### src/rtl/lcd_bus_arbiter_if.sv
// Bundle of requester handshake signals and 8080-style LCD write pins shared
// between the two requesters, the arbiter and the panel.
interface lcd_bus_arbiter_if;
    logic [1:0]  req_valid;
    logic [1:0]  req_ready;
    logic [1:0]  req_dc;
    logic [1:0]  req_last;
    logic [15:0] req_data0;
    logic [15:0] req_data1;
    logic [1:0]  grant;
    logic        busy;
    logic        lcd_cs_n;
    logic        lcd_d_c_n;
    logic        lcd_wr_n;
    logic [15:0] lcd_data;

    modport master (
        output req_valid, req_dc, req_last, req_data0, req_data1,
        input  req_ready, grant, busy, lcd_cs_n, lcd_d_c_n, lcd_wr_n, lcd_data
    );

    modport slave (
        input  req_valid, req_dc, req_last, req_data0, req_data1,
        output req_ready, grant, busy, lcd_cs_n, lcd_d_c_n, lcd_wr_n, lcd_data
    );
endinterface

### src/rtl/lcd_bus_arbiter.sv
// Round-robin arbiter and write-strobe sequencer for a shared 8080-style LCD
// bus; requester 0 is the CPU command path, requester 1 the DMA pixel stream.
module lcd_bus_arbiter #(
    parameter int CS_SETUP = 1,
    parameter int WR_LOW   = 2,
    parameter int WR_HIGH  = 2,
    parameter int CS_HOLD  = 1
) (
    input  logic              clk,
    input  logic              reset,
    lcd_bus_arbiter_if.slave  bus
);

    typedef enum logic [2:0] {
        S_IDLE,
        S_SETUP,
        S_LOW,
        S_HIGH,
        S_WAIT,
        S_HOLD
    } state_t;

    // Counters load N-1 on state entry so the final cycle is the one at zero.
    localparam logic [3:0] SETUP_LD = 4'(CS_SETUP - 1);
    localparam logic [3:0] LOW_LD   = 4'(WR_LOW - 1);
    localparam logic [3:0] HIGH_LD  = 4'(WR_HIGH - 1);
    localparam logic [3:0] HOLD_LD  = 4'(CS_HOLD - 1);

    state_t      state_reg, state_next;
    logic [3:0]  cnt_reg, cnt_next;
    logic [1:0]  grant_reg, grant_next;
    logic        last_grant_reg, last_grant_next;
    logic        last_reg, last_next;
    logic        busy_reg, busy_next;
    logic        cs_n_reg, cs_n_next;
    logic        wr_n_reg, wr_n_next;
    logic        dc_reg, dc_next;
    logic [15:0] data_reg, data_next;

    logic        cnt_done;
    logic        ready_window;
    logic [1:0]  ready;
    logic [1:0]  xfer_vec;
    logic        xfer;
    logic [1:0]  pick;
    logic        own_dc;
    logic        own_last;
    logic [15:0] own_data;

    assign cnt_done = (cnt_reg == 4'd0);

    // Cycles in which the owner may hand over a beat.
    always_comb begin
        ready_window = 1'b0;
        case (state_reg)
            S_SETUP: ready_window = cnt_done;
            S_HIGH:  ready_window = cnt_done & ~last_reg;
            S_WAIT:  ready_window = 1'b1;
            default: ready_window = 1'b0;
        endcase
    end

    genvar gi;
    generate
        for (gi = 0; gi < 2; gi++) begin : g_req
            assign ready[gi]    = ready_window & grant_reg[gi];
            assign xfer_vec[gi] = bus.req_valid[gi] & ready[gi];
        end
    endgenerate

    assign xfer          = |xfer_vec;
    assign bus.req_ready = ready;

    assign own_dc   = grant_reg[1] ? bus.req_dc[1]   : bus.req_dc[0];
    assign own_last = grant_reg[1] ? bus.req_last[1] : bus.req_last[0];
    assign own_data = grant_reg[1] ? bus.req_data1   : bus.req_data0;

    // last_grant_reg: 1 = DMA owned the bus last, so a tie goes to the CPU.
    always_comb begin
        pick = 2'b00;
        case (bus.req_valid)
            2'b01:   pick = 2'b01;
            2'b10:   pick = 2'b10;
            2'b11:   pick = last_grant_reg ? 2'b01 : 2'b10;
            default: pick = 2'b00;
        endcase
    end

    always_comb begin
        state_next      = state_reg;
        grant_next      = grant_reg;
        last_grant_next = last_grant_reg;
        last_next       = last_reg;
        dc_next         = dc_reg;
        data_next       = data_reg;
        cnt_next        = cnt_reg;

        case (state_reg)
            S_IDLE: begin
                if (|bus.req_valid) begin
                    state_next      = S_SETUP;
                    grant_next      = pick;
                    last_grant_next = pick[1];
                end
            end
            S_SETUP: begin
                if (cnt_done) begin
                    state_next = xfer ? S_LOW : S_WAIT;
                end
            end
            S_LOW: begin
                if (cnt_done) begin
                    state_next = S_HIGH;
                end
            end
            S_HIGH: begin
                if (cnt_done) begin
                    if (last_reg) begin
                        state_next = S_HOLD;
                    end else begin
                        state_next = xfer ? S_LOW : S_WAIT;
                    end
                end
            end
            S_WAIT: begin
                if (xfer) begin
                    state_next = S_LOW;
                end
            end
            S_HOLD: begin
                if (cnt_done) begin
                    state_next = S_IDLE;
                    grant_next = 2'b00;
                end
            end
            default: begin
                state_next = S_IDLE;
                grant_next = 2'b00;
            end
        endcase

        if (xfer) begin
            data_next = own_data;
            dc_next   = own_dc;
            last_next = own_last;
        end

        if (state_next != state_reg) begin
            case (state_next)
                S_SETUP: cnt_next = SETUP_LD;
                S_LOW:   cnt_next = LOW_LD;
                S_HIGH:  cnt_next = HIGH_LD;
                S_HOLD:  cnt_next = HOLD_LD;
                default: cnt_next = 4'd0;
            endcase
        end else if (!cnt_done) begin
            cnt_next = cnt_reg - 4'd1;
        end
    end

    // Pin levels are registered and follow the state being entered.
    assign cs_n_next = (state_next == S_IDLE);
    assign busy_next = (state_next != S_IDLE);
    assign wr_n_next = (state_next != S_LOW);

    always_ff @(posedge clk) begin
        if (reset) begin
            state_reg      <= S_IDLE;
            cnt_reg        <= 4'd0;
            grant_reg      <= 2'b00;
            last_grant_reg <= 1'b1;
            last_reg       <= 1'b0;
            busy_reg       <= 1'b0;
            cs_n_reg       <= 1'b1;
            wr_n_reg       <= 1'b1;
            dc_reg         <= 1'b1;
            data_reg       <= 16'h0000;
        end else begin
            state_reg      <= state_next;
            cnt_reg        <= cnt_next;
            grant_reg      <= grant_next;
            last_grant_reg <= last_grant_next;
            last_reg       <= last_next;
            busy_reg       <= busy_next;
            cs_n_reg       <= cs_n_next;
            wr_n_reg       <= wr_n_next;
            dc_reg         <= dc_next;
            data_reg       <= data_next;
        end
    end

    assign bus.grant     = grant_reg;
    assign bus.busy      = busy_reg;
    assign bus.lcd_cs_n  = cs_n_reg;
    assign bus.lcd_wr_n  = wr_n_reg;
    assign bus.lcd_d_c_n = dc_reg;
    assign bus.lcd_data  = data_reg;

    a_grant_onehot : assert property (@(posedge clk) disable iff (reset)
        $onehot0(grant_reg));
    a_ready_owner : assert property (@(posedge clk) disable iff (reset)
        (ready & ~grant_reg) == 2'b00);

endmodule

### src/flat_wrapper.sv
// flat-port wrapper written by rule: the top's interface ports become plain ports
module lcd_bus_arbiter_flat 
#(
    parameter int CS_SETUP = 1,
    parameter int WR_LOW   = 2,
    parameter int WR_HIGH  = 2,
    parameter int CS_HOLD  = 1
)
  (clk, reset, bus_req_valid, bus_req_dc, bus_req_last, bus_req_data0, bus_req_data1, bus_req_ready, bus_grant, bus_busy, bus_lcd_cs_n, bus_lcd_d_c_n, bus_lcd_wr_n, bus_lcd_data);
  lcd_bus_arbiter_if bus_i ();
  input  logic clk;
  input  logic reset;
  input wire logic [$bits(bus_i.req_valid)-1:0] bus_req_valid;
  input wire logic [$bits(bus_i.req_dc)-1:0] bus_req_dc;
  input wire logic [$bits(bus_i.req_last)-1:0] bus_req_last;
  input wire logic [$bits(bus_i.req_data0)-1:0] bus_req_data0;
  input wire logic [$bits(bus_i.req_data1)-1:0] bus_req_data1;
  output wire logic [$bits(bus_i.req_ready)-1:0] bus_req_ready;
  output wire logic [$bits(bus_i.grant)-1:0] bus_grant;
  output wire logic [$bits(bus_i.busy)-1:0] bus_busy;
  output wire logic [$bits(bus_i.lcd_cs_n)-1:0] bus_lcd_cs_n;
  output wire logic [$bits(bus_i.lcd_d_c_n)-1:0] bus_lcd_d_c_n;
  output wire logic [$bits(bus_i.lcd_wr_n)-1:0] bus_lcd_wr_n;
  output wire logic [$bits(bus_i.lcd_data)-1:0] bus_lcd_data;
  assign bus_i.req_valid = bus_req_valid;
  assign bus_i.req_dc = bus_req_dc;
  assign bus_i.req_last = bus_req_last;
  assign bus_i.req_data0 = bus_req_data0;
  assign bus_i.req_data1 = bus_req_data1;
  assign bus_req_ready = bus_i.req_ready;
  assign bus_grant = bus_i.grant;
  assign bus_busy = bus_i.busy;
  assign bus_lcd_cs_n = bus_i.lcd_cs_n;
  assign bus_lcd_d_c_n = bus_i.lcd_d_c_n;
  assign bus_lcd_wr_n = bus_i.lcd_wr_n;
  assign bus_lcd_data = bus_i.lcd_data;
  lcd_bus_arbiter #(.CS_SETUP(CS_SETUP), .WR_LOW(WR_LOW), .WR_HIGH(WR_HIGH), .CS_HOLD(CS_HOLD)) u_core (.clk(clk), .reset(reset), .bus(bus_i));
endmodule
### config.mk
export PLATFORM = asap7
export DESIGN_NAME = lcd_bus_arbiter_flat
export DESIGN_NICKNAME = d
export VERILOG_FILES = /design/src/rtl/lcd_bus_arbiter_if.sv /design/src/rtl/lcd_bus_arbiter.sv /design/src/flat_wrapper.sv
export SDC_FILE = /design/constraint.sdc
export NUM_CORES = 1
export LEC_CHECK = 0
export ABC_CLOCK_PERIOD_IN_PS = 705
export BUFFER_PORTS_ARGS = -buffer_cell BUFx2_ASAP7_75t_R
export CAP_MARGIN = 20
export CORE_ASPECT_RATIO = 0.7
export CORE_UTILIZATION = 40
export CORNER = TC
export CTS_BUF_LIST = BUFx4_ASAP7_75t_R BUFx8_ASAP7_75t_R BUFx16f_ASAP7_75t_R
export DETAILED_ROUTE_END_ITERATION = 7
export MAX_ROUTING_LAYER = M5
export PLACE_DENSITY = 0.68
export SYNTH_ARGS = -nofsm -noshare
export SYNTH_HDL_FRONTEND = slang
export SYNTH_SLANG_ARGS = --single-unit
### constraint.sdc
# times in ps, capacitances in fF
create_clock -name clk -period 705 [get_ports clk]
set_clock_uncertainty 10 [all_clocks]
set_input_delay 35.25 -clock clk [delete_from_list [all_inputs] [get_ports clk]]
set_output_delay 35.25 -clock clk [all_outputs]
set_load 0.5 [all_outputs]
==> results of run 1 <==
==> cell type report <==
type                    count  share of cell area (%)
inverters                  28                   4.063
clock buffers               6                   2.008
flip-flops and latches     31                   29.64
repair buffers             64                   15.30
multi-input cells         133                   44.41
well taps                  48                   4.589
==> cell usage after synthesis, drive strengths merged (5+ instances only) <==
cell type / n
OR2: 18
AOI21: 5
NOR2: 7
OA211: 19
OR3: 6
NAND2: 7
AND2: 22
BUF: 13
OAI21: 5
DFFHQN: 31
AND3: 5
INV: 28
AO21: 23
==> per-layer routing <==
layer,vias up,part of all wire (%)
M7,-,0
M6,0,0
M5,0,3.9
M4,34,7.8
M3,124,40
M2,980,48
M1,798,-
==> worst max-delay path: stages, from the launching register on <==
cell      delay [ps]
DFFHQNx1         103
INVx1             98
AOI22x1           38
AOI21x1           68
NOR2x1            50
OR3x1             38
==> metrics by stage <==
| step | utilization (%) | hold WS, ps | instance area (sq um) | setup WS (ps) | std cells |
|---|---|---|---|---|---|
| 6_report | 50.10 | 15.66 | 30.50 | 292.8 | 310 |
| 5_1_grt | 50.10 | 16.56 | 30.50 | 260.4 | 310 |
| 4_1_cts | 50.10 | 14.57 | 30.50 | 285.7 | 310 |
| 3_5_place_dp | 48.97 | 57.68 | 29.82 | 289.7 | 303 |
| 3_3_place_gp | 48.97 | 57.17 | 29.82 | 299.8 | 303 |
| 2_1_floorplan | - | 49.85 | 25.09 | 421.4 | 205 |
==> power by group <==
part,total [mW],switching (mW),internal [mW]
clock network,0.0314,0.0161,0.0153
logic,0.117,0.0558,0.0614
registers,0.0905,0.0139,0.0766
total,0.239,0.0858,0.153
==> worst paths after layout <==
check	from	end	slack, ps	cells past startpoint
setup / recovery	u_core.bus.grant[1]	u_core.bus.lcd_wr_n	293	5
hold / removal	reset	u_core.state_reg[2]	16	3
setup reg to reg	u_core.bus.grant[1]	u_core.bus.lcd_wr_n	293	5
hold reg to reg	u_core.last_grant_reg	u_core.last_grant_reg	62	2
==> cell families (layout without fill, tap and decap cells) <==
| logic type | after synthesis | count (layout) |
|---|---|---|
| AO/OA/AOI/OAI | 63 | 63 |
| XOR/XNOR | 1 | 1 |
| AND/OR/NAND/NOR | 69 | 69 |
| flip-flops | 31 | 31 |
| buffers and inverters | 41 | 98 |
==> results.json, run 1 <==
{
  "status": "finished, final reports clean",
  "multi_input_area_sq_um": 13.54,
  "dr_total_vias": 1936,
  "first_global_vias": 1875,
  "hold_violations": 0,
  "dr.pass1.iters": 2,
  "largest_reg_flops": 16,
  "critical_path_arrival_ps": 451,
  "worst_pin_slew_ps": 143.4,
  "place_hpwl_um": 421.9,
  "initial_core_util_pct": 41.21,
  "final_nets": 303,
  "cts_tree": "done",
  "synth.distinct_cells": 30,
  "layout_min_cycle_time_ps": 412.2,
  "grt_pass1_wl_um": 888,
  "setup.worst_path.end_class": "flip-flop",
  "max_cap_viol_count": 0,
  "cts.clk_slew.worst_paths_ps": 19,
  "synth_compound_area_share_pct": 28.18,
  "grt_max_degree": 23,
  "fill_cells": 347,
  "synth_nets": 245,
  "drc": 0,
  "design.die.area_sq_um": 98.91,
  "grtUsagem3_pct": 11.56,
  "yosys_most_used_dff": "DFFHQNx1",
  "layout_commonest_cell": "BUFx2",
  "power.total_uw": 239.1,
  "avgRoutedWirePerCell_um": 1.742,
  "fp-row-count": 24,
  "maxSlewViolCount": 0,
  "grtUsageTotal_pct": 9.047,
  "m3WireLength_um": 214,
  "synth-seq-cells": 31,
  "wl_m2_um": 261,
  "seq_area_frac_synth_pct": 36.03,
  "cts_root_buffer": "BUFx4",
  "ir_drop_uv": 1871,
  "synth_comb_area_leader": "compound AO/OA/AOI/OAI gates",
  "clk_latency_ps": 53,
  "cts.sinks": 31,
  "netlist_instances": 205,
  "synth-adder-area-share_pct": 0,
  "m4_usage_pct": 2.274,
  "setup_viol": 0,
  "core_area_sq_um": 60.89,
  "top_usage_layer": "M2",
  "tns_ps": 0,
  "fmaxAchievable_ghz": 2.426,
  "io_buffer_count": 63,
  "die_y_um": 8.626,
  "yosysTopAreaCell": "DFFHQNx1",
  "cp-start-kind": "flip-flop",
  "seq_area_sq_um": 9.040,
  "synth-simple-area-share_pct": 25.16,
  "synth_area_leaders": "DFFHQNx1 36%, OA211x2 8.8%, AND2x2 7.7%, AO21x1 7.3%, OR2x2 5.2%",
  "power.density_nw_per_um2": 7839,
  "final_cell_mix": "64 x BUFx2, 31 x DFFHQNx1, 27 x INVx1",
  "cts_setup_buffers": 0,
  "critical_path_peak_fanout": 21,
  "cts.path.max_buffers": 2,
  "yosys_warnings": 1,
  "period_share_pct": 58.47,
  "async_flop_share_pct": 0,
  "ctsHoldBuffers": 1,
  "grt_setup_unrepaired": "no",
  "min-delay-path-class": "in -> reg",
  "drive_gt1_share_pct": 52.67,
  "synth_top_area_share_pct": 36.03,
  "cts_max_level": 2,
  "synthToLayoutAreaGrowth_pct": 21.56,
  "dr_wl_m4_um": 42,
  "drtAntennaViolNets": 0,
  "slew_headroom_pct": 55.19,
  "numCtsBuffers": 5,
  "synth_xor_area_share_pct": 0.6392,
  "path_class": "reg -> reg",
  "worstPathRequired_ps": 744,
  "syn_area_sq_um": 25.09,
  "ctsResizeCount": 0,
  "use_m2_pct": 17.89,
  "drt-initial-drc-count": 45,
  "post_drt_via_cell_ratio": 6.245,
  "avgSynthCellArea_sq_um": 0.1224,
  "routed_wl_um": 540,
  "gp_congestion": 0.5445,
  "die_x_um": 11.47,
  "top_level_ports": 64,
  "overflow": 0,
  "diodes": 0,
  "p_leak_nw": 27.80
}
Power figures use the tool's default switching activity.
==> inputs of run 2 (changes only) <==
- ABC_CLOCK_PERIOD_IN_PS: 705 -> 350
- PLACE_DENSITY: 0.68 -> 0.71
- clock period: 705 -> 350 ps (I/O delays scaled with it)
==> run 2 against run 1 <==
Compared with the run above:
- combinational power grew 120%
- worst setup slack lost 250 ps
- core utilization grew 1.7 points
- sequential share of layout area shrank 0.96 points
- critical path type unchanged
- critical endpoint is now u_core.bus.lcd_data[2]
- largest cell class unchanged
- largest power group unchanged
==> results.json, run 2 (synthesized netlist as in run 1, its figures left out) <==
{
  "post_drt_via_cell_ratio": 6.293,
  "final_nets": 312,
  "worstPathRequired_ps": 390,
  "layout_min_cycle_time_ps": 303.2,
  "status": "finished, final reports clean",
  "grt_pass1_wl_um": 883,
  "overflow": 0,
  "initial_core_util_pct": 41.21,
  "cts.sinks": 31,
  "drtAntennaViolNets": 0,
  "ir_drop_uv": 3666,
  "fmaxAchievable_ghz": 3.299,
  "fp-row-count": 24,
  "ctsResizeCount": 0,
  "crit_family": "simple AND/OR/NAND/NOR gates",
  "place_hpwl_um": 403.9,
  "min-delay-path-class": "in -> reg",
  "cts.clk_slew.worst_paths_ps": 21,
  "cts_max_level": 2,
  "final_cell_mix": "66 x BUFx2, 31 x DFFHQNx1, 27 x INVx1",
  "largest_reg_flops": 16,
  "cts.path.max_buffers": 2,
  "drive_gt1_share_pct": 54.58,
  "cts_tree": "done",
  "worst_pin_slew_ps": 130.5,
  "core_area_sq_um": 60.89,
  "clk_latency_ps": 55,
  "ctsHoldBuffers": 3,
  "hp-start": "reset",
  "diodes": 0,
  "die_y_um": 8.626,
  "critical_path_arrival_ps": 343,
  "setup.worst_path.start": "u_core.cnt_reg[0]",
  "dp.cells": 310,
  "dr_total_vias": 2020,
  "cts_root_buffer": "BUFx4",
  "design.die.area_sq_um": 98.91,
  "grtUsageTotal_pct": 8.908,
  "synthToLayoutAreaGrowth_pct": 25.63,
  "grt_max_degree": 23,
  "path_class": "reg -> reg",
  "crit_buf_inv": 0,
  "tns_ps": 0,
  "grt_setup_unrepaired": "no",
  "routed_wl_um": 537,
  "numCtsBuffers": 5,
  "setup_viol": 0,
  "hold_violations": 0,
  "io_buffer_count": 63,
  "top_usage_layer": "M2",
  "max_cap_viol_count": 0,
  "cts_setup_buffers": 0,
  "use_m2_pct": 16.33,
  "critPathMaxStageDelay_ps": 75,
  "slew_headroom_pct": 59.21,
  "p_leak_nw": 29.52,
  "die_x_um": 11.47,
  "period_share_pct": 86.62,
  "power.density_nw_per_um2": 16070,
  "avgRoutedWirePerCell_um": 1.673,
  "cp-start-kind": "flip-flop",
  "m4_usage_pct": 2.553,
  "setup.worst_path.end_class": "flip-flop",
  "layout_commonest_cell": "BUFx2",
  "stdcell_count": 321,
  "drc": 0,
  "cp_slowest_cell": "DFFHQNx1",
  "drt-initial-drc-count": 72,
  "r2r-start": "u_core.cnt_reg[0]",
  "cp_cell_sequence": "NAND3x1 -> OR5x1 -> AO21x2 -> OR2x4 -> OA211x2",
  "grtUsagem3_pct": 11.74,
  "gp_congestion": 0.5522,
  "dr.pass1.iters": 3,
  "critical_path_peak_fanout": 22,
  "first_global_vias": 1919,
  "maxSlewViolCount": 0,
  "top_level_ports": 64
}
-- run 2: cell count changes in the layout (fill, tap and decap cells not counted), sizes merged --
cell	before	now
INV	28	30
BUF	70	79
-- run 2: layer usage --
metal	up-vias	wire length (um)
M1	818	-
M2	1037	236
M3	132	220
M4	33	53
M5	0	27
M6	0	0
M7	-	0
-- run 2: power breakdown --
| part | internal (mW) | leakage [nW] | switching (mW) |
|---|---|---|---|
| combinational | 0.133 | 21.7 | 0.128 |
| clock | 0.0371 | 0.964 | 0.0372 |
| sequential | 0.154 | 6.86 | 0.0178 |
-- run 2: worst reg2reg max path, stage by stage, from the launching register on --
cell and delay (ps):
DFFHQNx1 75, NAND3x1 18, OR5x1 57, AO21x2 56, OR2x4 46, OA211x2 35
-- run 2: final timing paths --
kind,to,slack [ps],depth (start not counted)
hold reg to reg,u_core.state_reg[2],62,2
setup reg to reg,u_core.bus.lcd_data[2],47,5
setup / recovery,u_core.bus.lcd_data[2],47,5
hold / removal,u_core.last_grant_reg,0.4,3
-- run 2: layout make-up --
type / instances / area (sq um)
fill: 345 / 29.36
multi-input combinational: 133 / 13.54
sequential: 31 / 9.040
timing repair buffer: 73 / 5.482
tap: 48 / 1.400
inverter: 28 / 1.239
clock buffer: 6 / 0.6853
clock inverter: 2 / 0.1312
-- run 2: stage by stage --
step / utilization (%) / total power [mW] / setup slack, ps / instance area (sq um) / hold slack (ps)
after floorplan: - / 0.3905 / 66.40 / 25.09 / 32.10
after detailed placement: 50.07 / 0.4366 / 49.01 / 30.49 / 38.68
after CTS: 51.77 / 0.5082 / 47.59 / 31.52 / 1.204
final: 51.77 / 0.5066 / 46.84 / 31.52 / 0.3548
after global placement: 50.07 / 0.4358 / 54.17 / 30.49 / 38.75
after global routing: 51.77 / 0.5257 / 40.09 / 31.52 / 1.469
==> inputs of run 3 (changes only) <==
- ABC_CLOCK_PERIOD_IN_PS: 350 -> not set
- PLACE_DENSITY: 0.71 -> not set
- PLACE_DENSITY_LB_ADDON: not set -> 0.3
==> run 3 against run 2 <==
Compared with the run above:
- worst setup slack got worse by 21 ps
- global-route usage is 0.16 points lower
- clock power rose by 13%
- count of clock-buffer cells in the layout increased by 2
- critical path type unchanged
- core utilization decreased by 0.14 points
- largest power group unchanged
- die area unchanged
==> results.json, run 3 (synthesized netlist as in run 1, its figures left out) <==
{
  "routed_wl_um": 516,
  "hp-start": "bus_req_valid[1]",
  "die_x_um": 11.47,
  "cts_tree": "done",
  "fill_cells": 360,
  "gp_congestion": 0.5206,
  "overflow": 0,
  "numCtsBuffers": 5,
  "die_y_um": 8.626,
  "fp-row-count": 24,
  "fin_util_pct": 51.63,
  "cts_setup_buffers": 0,
  "layout_min_cycle_time_ps": 323.8,
  "cts.clk_slew.worst_paths_ps": 19,
  "worstPathRequired_ps": 388,
  "cts_root_buffer": "BUFx4",
  "status": "finished, final reports clean",
  "cp_slowest_cell": "DFFHQNx1",
  "largest_reg_flops": 16,
  "cp_cell_sequence": "NOR2x2 -> OR5x1 -> AO21x2 -> OR2x4 -> OA211x2",
  "critPathMaxStageDelay_ps": 86,
  "first_global_vias": 1867,
  "design_area_sq_um": 31.43,
  "min-delay-path-class": "in -> reg",
  "path_class": "reg -> reg",
  "cts_max_level": 2,
  "dr_total_vias": 1965,
  "seq_area_sq_um": 9.040,
  "drive_gt1_share_pct": 54.24,
  "avgRoutedWirePerCell_um": 1.618,
  "grt_max_degree": 23,
  "ir_drop_uv": 3774,
  "cp-start-kind": "flip-flop",
  "drtAntennaViolNets": 0,
  "setup.worst_path.start": "u_core.state_reg[1]",
  "synthToLayoutAreaGrowth_pct": 25.28,
  "hold_violations": 0,
  "initial_core_util_pct": 41.21,
  "drt-initial-drc-count": 32,
  "setup_viol": 0,
  "io_buffer_count": 63,
  "place_area_sq_um": 30.25,
  "drc": 0,
  "dr.pass1.iters": 4,
  "max_cap_viol_count": 0,
  "grt_setup_unrepaired": "no",
  "p_leak_nw": 29.18,
  "grtUsageTotal_pct": 8.752,
  "clk_latency_ps": 53,
  "slew_headroom_pct": 59.20,
  "layout_commonest_cell": "BUFx2",
  "tns_ps": 0,
  "multi_input_area_sq_um": 13.54,
  "worst_pin_slew_ps": 130.6,
  "power.density_nw_per_um2": 16290,
  "post_drt_via_cell_ratio": 6.160,
  "grt_pass1_wl_um": 866,
  "crit_family": "simple AND/OR/NAND/NOR gates",
  "final_cell_mix": "66 x BUFx2, 31 x DFFHQNx1, 27 x INVx1",
  "design.die.area_sq_um": 98.91,
  "top_level_ports": 64,
  "cts.sinks": 31,
  "period_share_pct": 92.52,
  "cts.path.max_buffers": 2,
  "final_nets": 310,
  "core_area_sq_um": 60.89,
  "maxSlewViolCount": 0,
  "critical_path_peak_fanout": 22,
  "r2r-start": "u_core.state_reg[1]",
  "crit_buf_inv": 0,
  "critical_path_arrival_ps": 362,
  "setup.worst_path.end_class": "flip-flop",
  "diodes": 0,
  "fmaxAchievable_ghz": 3.088,
  "place_hpwl_um": 393.8
}
run 3: cell types whose count changed in the layout (fill, tap and decap cells not counted), sizes merged:
cell,previous run,this run
INV,30,28
run 3: cell type report:
cell class | instances | area share, %
clock buffer | 8 | 3.061
tap | 48 | 4.453
timing repair buffer | 71 | 16.70
multi-input combinational | 133 | 43.09
sequential | 31 | 28.76
inverter | 28 | 3.942
run 3: through the flow:
stage                     std cells  worst slack [ps]  power, mW  hold slack (ps)
after floorplan                 205             66.40     0.3905            32.10
after global placement          308             31.52     0.4326            38.40
after detailed placement        308             26.92     0.4333            39.23
after CTS                       318             27.55     0.5142           0.6371
after global routing            319             16.78     0.5331            1.594
final                           319             26.18     0.5121            1.978
run 3: repair_timing:
action,CTS,global route
hold buffers,2,1
endpoints found under the hold margin,8,1
gates resized for setup,0,0
run 3: path summary, 6_finish.rpt:
path | to | cells past startpoint | slack (ps)
worst max-delay path | u_core.bus.lcd_data[3] | 5 | 26
worst min-delay path | u_core.bus.grant[1] | 4 | 2
worst max register to register | u_core.bus.lcd_data[3] | 5 | 26
worst min register to register | u_core.last_grant_reg | 2 | 63
run 3: per-layer routing:
layer / up-vias / track usage, % / routed length (um)
M1: 814 / - / -
M4: 36 / 2.593 / 46
M5: 0 / 2.447 / 25
M7: - / - / 0
M3: 118 / 11.34 / 202
M2: 997 / 16.73 / 241
M6: 0 / - / 0
run 3: where the power goes:
part	internal, mW	switching [mW]
Clock	0.0497	0.0339
Combinational	0.131	0.125
Sequential	0.154	0.0191
run 3: worst register-to-register path: cells and delay by family (launching register included):
| family | cells | stage delay [ps] |
|---|---|---|
| flops | 1 | 86 |
| compound gates | 2 | 91 |
| simple gates | 3 | 132 |
